[src/rtl/peg_l2_mac_pkg.sv]
// Shared L2 MAC definitions: pause quanta size and datapath-width helpers.
package peg_l2_mac_pkg;

    // One pause quantum is 512 bit times.
    localparam int unsigned PAUSE_QUANTA_BITS = 512;

    // Number of zero bits appended to a quanta count so the timer
    // counts clock cycles: log2(PAUSE_QUANTA_BITS / bpclk).
    function automatic int unsigned pause_scale(input int unsigned bpclk);
        int unsigned s;
        s = 0;
        for (int unsigned i = 0; i < 10; i++) begin
            if ((bpclk << i) == PAUSE_QUANTA_BITS) begin
                s = i;
            end
        end
        return s;
    endfunction

    // Legal datapath widths are powers of two from 8 to 512 bits.
    function automatic bit bpclk_legal(input int unsigned bpclk);
        return (bpclk >= 8) && (bpclk <= PAUSE_QUANTA_BITS) &&
               ((bpclk & (bpclk - 1)) == 0);
    endfunction

endpackage

[src/rtl/peg_l2_mac_pfc_pause_cntr_if.sv]
// Parser-to-timer-bank bus: pause frame strobe/fields in, per-class status out.
interface peg_l2_mac_pfc_pause_cntr_if #(
    parameter int unsigned NUM_CLASSES = 8
);
    logic                      pause_time_valid;
    logic [NUM_CLASSES-1:0]    pause_class_en;
    logic [16*NUM_CLASSES-1:0] pause_time;
    logic [NUM_CLASSES-1:0]    pause_valid;
    logic                      pause_any;
    logic [NUM_CLASSES-1:0]    pause_expired;

    // Parser / consumer side.
    modport master (
        output pause_time_valid, pause_class_en, pause_time,
        input  pause_valid, pause_any, pause_expired
    );

    // Timer bank side.
    modport slave (
        input  pause_time_valid, pause_class_en, pause_time,
        output pause_valid, pause_any, pause_expired
    );
endinterface

[src/rtl/peg_l2_mac_pause_timer.sv]
// Single-class pause down-counter with registered natural-expiry pulse.
module peg_l2_mac_pause_timer #(
    parameter int unsigned SCALE = 3
) (
    input  logic        clk,
    input  logic        rst_n,
    input  logic        clr,
    input  logic        load,
    input  logic [15:0] load_val,
    output logic        pause_valid,
    output logic        pause_expired
);
    localparam int unsigned CW = 16 + SCALE;

    logic [CW-1:0] cntr;
    logic [CW-1:0] load_ext;

    // Quanta -> cycles; shift form stays legal when SCALE is 0.
    assign load_ext = CW'(load_val) << SCALE;

    // Counter and expiry register; priority reset, clear, load, decrement.
    always_ff @(posedge clk) begin
        if (!rst_n) begin
            cntr          <= '0;
            pause_expired <= 1'b0;
        end else if (clr) begin
            cntr          <= '0;
            pause_expired <= 1'b0;
        end else if (load) begin
            cntr          <= load_ext;
            pause_expired <= 1'b0;
        end else begin
            if (cntr != '0) begin
                cntr <= cntr - 1'b1;
            end
            pause_expired <= (cntr == CW'(1));
        end
    end

    assign pause_valid = ~clr & (cntr != '0);

endmodule

[src/rtl/peg_l2_mac_pfc_pause_cntr.sv]
// PAUSE / PFC timer bank: mode mux, per-class load decode and XOFF summary.
module peg_l2_mac_pfc_pause_cntr
    import peg_l2_mac_pkg::*;
#(
    parameter int unsigned BPCLK       = 64,
    parameter int unsigned NUM_CLASSES = 8
) (
    input  logic                               clk,
    input  logic                               rst_n,
    input  logic                               pause_en,
    input  logic                               pfc_mode,
    peg_l2_mac_pfc_pause_cntr_if.slave         bus
);
    localparam int unsigned SCALE = pause_scale(BPCLK);

    generate
        if (!bpclk_legal(BPCLK)) begin : g_bad_bpclk
            $error("peg_l2_mac_pfc_pause_cntr: BPCLK must be a power of two in 8..512");
        end
        if (NUM_CLASSES < 1 || NUM_CLASSES > 8) begin : g_bad_classes
            $error("peg_l2_mac_pfc_pause_cntr: NUM_CLASSES must be 1..8");
        end
    endgenerate

    logic [NUM_CLASSES-1:0] load;
    logic [NUM_CLASSES-1:0] valid;
    logic [NUM_CLASSES-1:0] expired;
    logic [15:0]            load_val [NUM_CLASSES];
    logic                   clr;

    assign clr = ~pause_en;

    // Load decode and value mux: PFC uses each class field, legacy broadcasts class 0.
    always_comb begin
        for (int unsigned c = 0; c < NUM_CLASSES; c++) begin
            load[c]     = 1'b0;
            load_val[c] = bus.pause_time[15:0];
            if (bus.pause_time_valid) begin
                load[c] = pfc_mode ? bus.pause_class_en[c] : 1'b1;
            end
            if (pfc_mode) begin
                load_val[c] = bus.pause_time[16*c +: 16];
            end
        end
    end

    for (genvar c = 0; c < NUM_CLASSES; c++) begin : g_cls
        peg_l2_mac_pause_timer #(
            .SCALE (SCALE)
        ) u_timer (
            .clk           (clk),
            .rst_n         (rst_n),
            .clr           (clr),
            .load          (load[c]),
            .load_val      (load_val[c]),
            .pause_valid   (valid[c]),
            .pause_expired (expired[c])
        );
    end

    assign bus.pause_valid   = valid;
    assign bus.pause_expired = expired;
    assign bus.pause_any     = |valid;

endmodule
[src/flat_wrapper.sv]
// flat-port wrapper written by rule: the top's interface ports become plain ports
module peg_l2_mac_pfc_pause_cntr_flat import peg_l2_mac_pkg::*;
#(
    parameter int unsigned BPCLK       = 64,
    parameter int unsigned NUM_CLASSES = 8
)
  (clk, rst_n, pause_en, pfc_mode, bus_pause_time_valid, bus_pause_class_en, bus_pause_time, bus_pause_valid, bus_pause_any, bus_pause_expired);
  peg_l2_mac_pfc_pause_cntr_if #(.NUM_CLASSES(NUM_CLASSES)) bus_i ();
  input  logic clk;
  input  logic rst_n;
  input  logic pause_en;
  input  logic pfc_mode;
  input wire logic [$bits(bus_i.pause_time_valid)-1:0] bus_pause_time_valid;
  input wire logic [$bits(bus_i.pause_class_en)-1:0] bus_pause_class_en;
  input wire logic [$bits(bus_i.pause_time)-1:0] bus_pause_time;
  output wire logic [$bits(bus_i.pause_valid)-1:0] bus_pause_valid;
  output wire logic [$bits(bus_i.pause_any)-1:0] bus_pause_any;
  output wire logic [$bits(bus_i.pause_expired)-1:0] bus_pause_expired;
  assign bus_i.pause_time_valid = bus_pause_time_valid;
  assign bus_i.pause_class_en = bus_pause_class_en;
  assign bus_i.pause_time = bus_pause_time;
  assign bus_pause_valid = bus_i.pause_valid;
  assign bus_pause_any = bus_i.pause_any;
  assign bus_pause_expired = bus_i.pause_expired;
  peg_l2_mac_pfc_pause_cntr #(.BPCLK(BPCLK), .NUM_CLASSES(NUM_CLASSES)) u_core (.clk(clk), .rst_n(rst_n), .pause_en(pause_en), .pfc_mode(pfc_mode), .bus(bus_i));
endmodule
[config.mk]
export PLATFORM = asap7
export DESIGN_NAME = peg_l2_mac_pfc_pause_cntr_flat
export DESIGN_NICKNAME = d
export VERILOG_FILES = /design/src/rtl/peg_l2_mac_pkg.sv /design/src/rtl/peg_l2_mac_pfc_pause_cntr_if.sv /design/src/rtl/peg_l2_mac_pause_timer.sv /design/src/rtl/peg_l2_mac_pfc_pause_cntr.sv /design/src/flat_wrapper.sv
export SDC_FILE = /design/constraint.sdc
export NUM_CORES = 1
export LEC_CHECK = 0
export BUFFER_PORTS_ARGS = -buffer_cell BUFx2_ASAP7_75t_R
export CORE_AREA = 1 1 23.4 23.6
export CORNER = WC
export DETAILED_ROUTE_END_ITERATION = 6
export DIE_AREA = 0 0 24.4 24.6
export PLACE_DENSITY_LB_ADDON = 0.12
export SYNTH_ARGS = -nofsm -noshare
export SYNTH_HDL_FRONTEND = slang
export SYNTH_SLANG_ARGS = --single-unit
[constraint.sdc]
# times in ps, capacitances in fF
create_clock -name clk -period 1060 [get_ports clk]
set_clock_uncertainty 15 [all_clocks]
set_input_delay 159 -clock clk [delete_from_list [all_inputs] [get_ports clk]]
set_output_delay 159 -clock clk [all_outputs]
set_load 1 [all_outputs]
==> impl_metrics.toml, run 1 <==
[outcome]
outcome = "finished clean"

[detailed_routing]
drt-initial-drc-count = 269
drt_wl_total_um = 4320
firstDrtPassIters = 4
drt-vias-per-instance = 8.07
wl_per_cell_um = 3.10
drc_errors = 0
ant_nets = 0
vias = 11228

[pwr]
power_uw = 595
pwr_density_cell_mw_per_mm2 = 3650
peakVddDrop_uv = 1270
p_leak_uw = 1.91

[clocking]
clock_sinks = 160
cts_buffer_depth = 2
cts_setup_buffers = 0
cts_htree_levels = 4
clk_pin_slew_ps = 20
cts_tree = "built"
cts_hold_buf = 0
cts-root-buf = "BUFx8"
cts_buffers = 17
ctsResizeCount = 0
clock_latency_ps = 120

[setup_path]
start_kind = "flip-flop"
crit_slowest_cell = "AND4x1"
rr_worst_depth = 5
cp-endpoint = "bus_pause_any"
r2r_slack_ps = 536
slowest_delay_ps = 124
r2r-end = "u_core.g_cls[5].u_timer.cntr[16]$_SDFFE_PN0P_"
cp_cell_sequence = "AND4x1 -> AND5x1 -> INVx1 -> OR5x1 -> OA21x2 -> BUFx2"
cp.arrival_ps = 624
crit_type = "reg -> out"
rr_startpoint = "u_core.g_cls[5].u_timer.cntr[1]$_SDFFE_PP0P_"
cp.required_ps = 886
cp-end-kind = "output port"
cp-startpoint = "u_core.g_cls[5].u_timer.cntr[1]$_SDFFE_PP0P_"
path_max_fanout = 15

[synth]
synth_cell_types = 34
netlist_area_um2 = 149
synth_top_cell_area_share = 0.314
synth_nets = 1302
seq_area_frac_synth = 0.314
synth_top_area_cell = "DFFHQNx1"
ys_warn_count = 1
yosys-top-cells-area = "DFFHQNx1 31%, XNOR2x2 8.1%, AND2x2 8.1%, AO21x1 7.7%, BUFx2 5.6%"
netlist_instances = 1161
avgSynthCellArea_um2 = 0.128
synth-seq-cells = 160

[global_route]
grt_overflow = 0
grt_start_max_net_pins = 95
grt_pass1_vias = 10109
track_usage = 0.0871
grt_pass1_wl_um = 6180

[cells_and_area]
syn_to_final_growth_pct = 9.63
fill_cells = 2410
layout_commonest_cell = "BUFx2"
antenna_cells = 0
final_util = 0.325
final_layout_size_suffix_gt1_frac = 0.429
nNetsFinal = 1355
final_cell_mix = "162 x BUFx2, 160 x DFFHQNx1, 137 x AND2x2"

[timing]
tns_ps = 0
fmax_mhz = 1250
rsz0062_at_grt = "false"
setup_viol = 0
hold_viol = 0
fin_hold_ws_ps = 62.3
relSlewSlack = 0.188
worst_slew_pin_slew_ps = 260
worst_slack_ps = 262
post-route-period-util = 0.753
slew_violations = 0
finalCriticalPeriod_ps = 798

[floorplanning]
design.core.area_um2 = 501
die_area_um2 = 600
core.rowCount = 83
initial_core_util = 0.297
die_height_um = 24.6
die_w_um = 24.4
io_pins = 158

[worst_hold_path]
holdCritPathClass = "in -> reg"
hold_depth = 2

[flow_run]
cap_violations = 0

[place]
place_hpwl_um = 2950
dpl_worst_slack_ps = 387
port_buffers = 157
place.gp.congestion = 0.550
final cells by class:
cell class | count | area (um^2) | share of cell area
multi-input cells | 841 | 90.9 | 0.558
repair buffers | 162 | 12.0 | 0.0734
flip-flops and latches | 160 | 46.7 | 0.286
inverters | 32 | 1.41 | 0.00868
well taps | 166 | 4.84 | 0.0297
clock buffers | 30 | 7.13 | 0.0438
clock inverters | 1 | 0.0729 | 0.000447
kinds of logic (layout without fill, tap and decap cells):
kind of cell / after synthesis / after routing / share of synthesized area
AND/OR/NAND/NOR: 400 / 400 / 0.257
AO/OA/AOI/OAI: 349 / 349 / 0.255
buffers and inverters: 160 / 225 / 0.0747
flip-flops: 160 / 160 / 0.314
XOR/XNOR: 92 / 92 / 0.0996
how the worst min path moves through the flow:
stage / start / to / slack [ps]
final: bus_pause_time[13] / u_core.g_cls[0].u_timer.cntr[16]$_SDFFE_PN0P_ / 62
after global routing: bus_pause_time[10] / u_core.g_cls[0].u_timer.cntr[13]$_SDFFE_PN0P_ / 55
after CTS: bus_pause_time[13] / u_core.g_cls[0].u_timer.cntr[16]$_SDFFE_PN0P_ / 55
after detailed placement: u_core.g_cls[0].u_timer.cntr[18]$_SDFFE_PN0P_ / u_core.g_cls[0].u_timer.cntr[17]$_SDFFE_PN0P_ / 86
after global placement: u_core.g_cls[0].u_timer.cntr[18]$_SDFFE_PN0P_ / u_core.g_cls[0].u_timer.cntr[17]$_SDFFE_PN0P_ / 89
after floorplan: u_core.g_cls[0].u_timer.cntr[18]$_SDFFE_PN0P_ / u_core.g_cls[0].u_timer.cntr[17]$_SDFFE_PN0P_ / 78
synthesized netlist by cell type, drive strengths merged:
| master | count |
|---|---|
| AO221 | 2 |
| INV | 32 |
| OR3 | 19 |
| AND2 | 137 |
| AOI21 | 25 |
| AO22 | 52 |
| BUF | 128 |
| OA21 | 51 |
| OR5 | 3 |
| OR2 | 4 |
| AO32 | 16 |
| NAND3 | 9 |
| NAND2 | 31 |
| AOI211 | 13 |
| NOR3 | 1 |
| AND4 | 83 |
| OAI21 | 17 |
| OR4 | 3 |
| AO21 | 131 |
| AO31 | 1 |
| AND5 | 22 |
| XOR2 | 14 |
| AND3 | 76 |
| DFFHQN | 160 |
| XNOR2 | 78 |
| OA211 | 41 |
| NOR2 | 12 |
state kept, by name, indices dropped and copies added, names as in the netlist:
name and cells:
u_core.g_cls.u_timer.pause_expired 8, u_core.g_cls.u_timer.cntr 152
layer usage:
metal / global-route usage / wire length [um] / vias to the layer above
M7: 0 / 0 / -
M6: 0 / 0 / 0
M5: 0.0328 / 172 / 0
M4: 0.0287 / 315 / 116
M3: 0.163 / 1980 / 533
M2: 0.203 / 1850 / 6302
M1: - / - / 4277
power by group:
| part | switching, uW | total (uW) | internal, uW |
|---|---|---|---|
| sequential | 15.1 | 180 | 164 |
| clock | 60.8 | 170 | 109 |
| combinational | 105 | 245 | 138 |
| total | 181 | 595 | 412 |
through the flow:
stage          instance area (um^2)  cells
3_5_place_dp                    156   1361
5_1_grt                         163   1392
6_report                        163   1392
3_3_place_gp                    156   1361
4_1_cts                         163   1392
2_1_floorplan                   149   1161
critical path: cells and delay by family (launching register included):
kind                   cells  cell delay (ps)
DFF                        1              101
buffers and inverters      2               60
AOI/OAI and AO/OA          1               42
and+or+nand+nor            3              300
No activity file was read; power rests on OpenSTA's default activity.
==> run 2, diff against run 1 <==
- clock period: 1060 -> 800 ps (I/O delays scaled with it)
==> impl_metrics.toml, run 2 (synthesis results as in run 1) <==
[outcome]
outcome = "finished clean"

[clocking]
cts-root-buf = "BUFx8"
cts_hold_buf = 0
cts_htree_levels = 4
clock_sinks = 160
cts_tree = "built"
clock_latency_ps = 119
cts_buffers = 17
cts_buffer_depth = 2
clk_pin_slew_ps = 19
ctsResizeCount = 0
cts_setup_buffers = 0

[cells_and_area]
max_flop_register = "u_core.g_cls.u_timer.cntr"
nNetsFinal = 1359
reg_top3 = "u_core.g_cls.u_timer.cntr (152), u_core.g_cls.u_timer.pause_expired (8)"
fill_cells = 2399
final_cell_mix = "165 x BUFx2, 160 x DFFHQNx1, 137 x AND2x2"
final_layout_size_suffix_gt1_frac = 0.431
layout_commonest_cell = "BUFx2"
syn_to_final_growth_pct = 10.1
final_util = 0.327
largest_reg_flops = 152
antenna_cells = 0

[detailed_routing]
drt_wl_total_um = 4360
wl_per_cell_um = 3.12
drc_errors = 0
wl_m3_um = 2000
ant_nets = 0
firstDrtPassIters = 4
wirelength_m2_um = 1890
drt-initial-drc-count = 187
vias = 11256
routed-wl-m4_um = 316
drt-vias-per-instance = 8.06

[pwr]
p_leak_uw = 1.92
pwr_density_cell_mw_per_mm2 = 4860
peakVddDrop_uv = 1570
power_uw = 796

[floorplanning]
die_w_um = 24.4
die_height_um = 24.6
initial_core_util = 0.297
core.rowCount = 83
design.core.area_um2 = 501
io_pins = 158
die_area_um2 = 600

[global_route]
grtUsagem4 = 0.0299
track_usage = 0.0878
busiest_layer = "M2"
grt_start_max_net_pins = 99
use_m2 = 0.210
grt_pass1_wl_um = 6220
grt_pass1_vias = 10156
grt_use_m3 = 0.163
grt_overflow = 0

[setup_path]
cp.required_ps = 665
cp.arrival_ps = 620
crit_type = "reg -> out"
cp-end-kind = "output port"
start_kind = "flip-flop"
path_max_fanout = 9

[place]
port_buffers = 157
place_hpwl_um = 2990
place.gp.congestion = 0.550

[timing]
rsz0062_at_grt = "false"
fmax_mhz = 1320
post-route-period-util = 0.944
hold_viol = 0
tns_ps = 0
relSlewSlack = 0.292
setup_viol = 0
worst_slew_pin_slew_ps = 227
slew_violations = 0
finalCriticalPeriod_ps = 755

[flow_run]
cap_violations = 0

[worst_hold_path]
holdCritPathClass = "in -> reg"
==> run 2: cell count changes in the layout (fill, tap and decap cells not counted), sizes merged <==
cell and delta:
BUF +5, INV -1
==> run 2: final cells by class <==
type | count | area (um^2) | area share
clock buffers | 31 | 7.52 | 0.0460
inverters | 32 | 1.41 | 0.00864
multi-input cells | 841 | 90.9 | 0.555
flip-flops and latches | 160 | 46.7 | 0.285
well taps | 166 | 4.84 | 0.0296
repair buffers | 166 | 12.4 | 0.0755
==> run 2: layer usage <==
layer / part of all wire / vias up
M1: - / 4285
M2: 0.43 / 6275
M3: 0.46 / 575
M4: 0.073 / 121
M5: 0.035 / 0
M6: 0 / 0
M7: 0 / -
==> run 2: per-stage QoR <==
| stage | cells | hold slack (ps) | cell area (um^2) | setup slack, ps |
|---|---|---|---|---|
| global route | 1396 | 16.6 | 164 | 17.1 |
| detailed placement | 1365 | 85.0 | 156 | 173 |
| finish | 1396 | 23.9 | 164 | 45.0 |
| CTS | 1396 | 18.0 | 164 | 40.6 |
| global placement | 1365 | 88.5 | 156 | 176 |
| floorplan | 1161 | 78.2 | 149 | 270 |
==> run 2: power breakdown <==
group	internal (uW)	switching, uW
clock	153	79.5
sequential	218	19.8
combinational	184	140
==> run 2: worst max-delay path: stages (launching register included) <==
cell and delay (ps):
DFFHQNx1 103, AND4x1 106, AND3x1 98, NAND3x1 55
OR4x1 65, OA21x2 40, BUFx2 31
==> run 2: worst paths after layout <==
check	start	endpoint	slack, ps	cells past startpoint
hold / removal	bus_pause_time[11]	u_core.g_cls[0].u_timer.cntr[14]$_SDFFE_PN0P_	24	2
hold reg to reg	u_core.g_cls[0].u_timer.cntr[18]$_SDFFE_PN0P_	u_core.g_cls[0].u_timer.cntr[17]$_SDFFE_PN0P_	80	1
setup / recovery	u_core.g_cls[3].u_timer.cntr[0]$_SDFFE_PP0P_	bus_pause_any	45	6
setup reg to reg	u_core.g_cls[7].u_timer.cntr[0]$_SDFFE_PP0P_	u_core.g_cls[7].u_timer.cntr[2]$_SDFFE_PP0P_	289	5
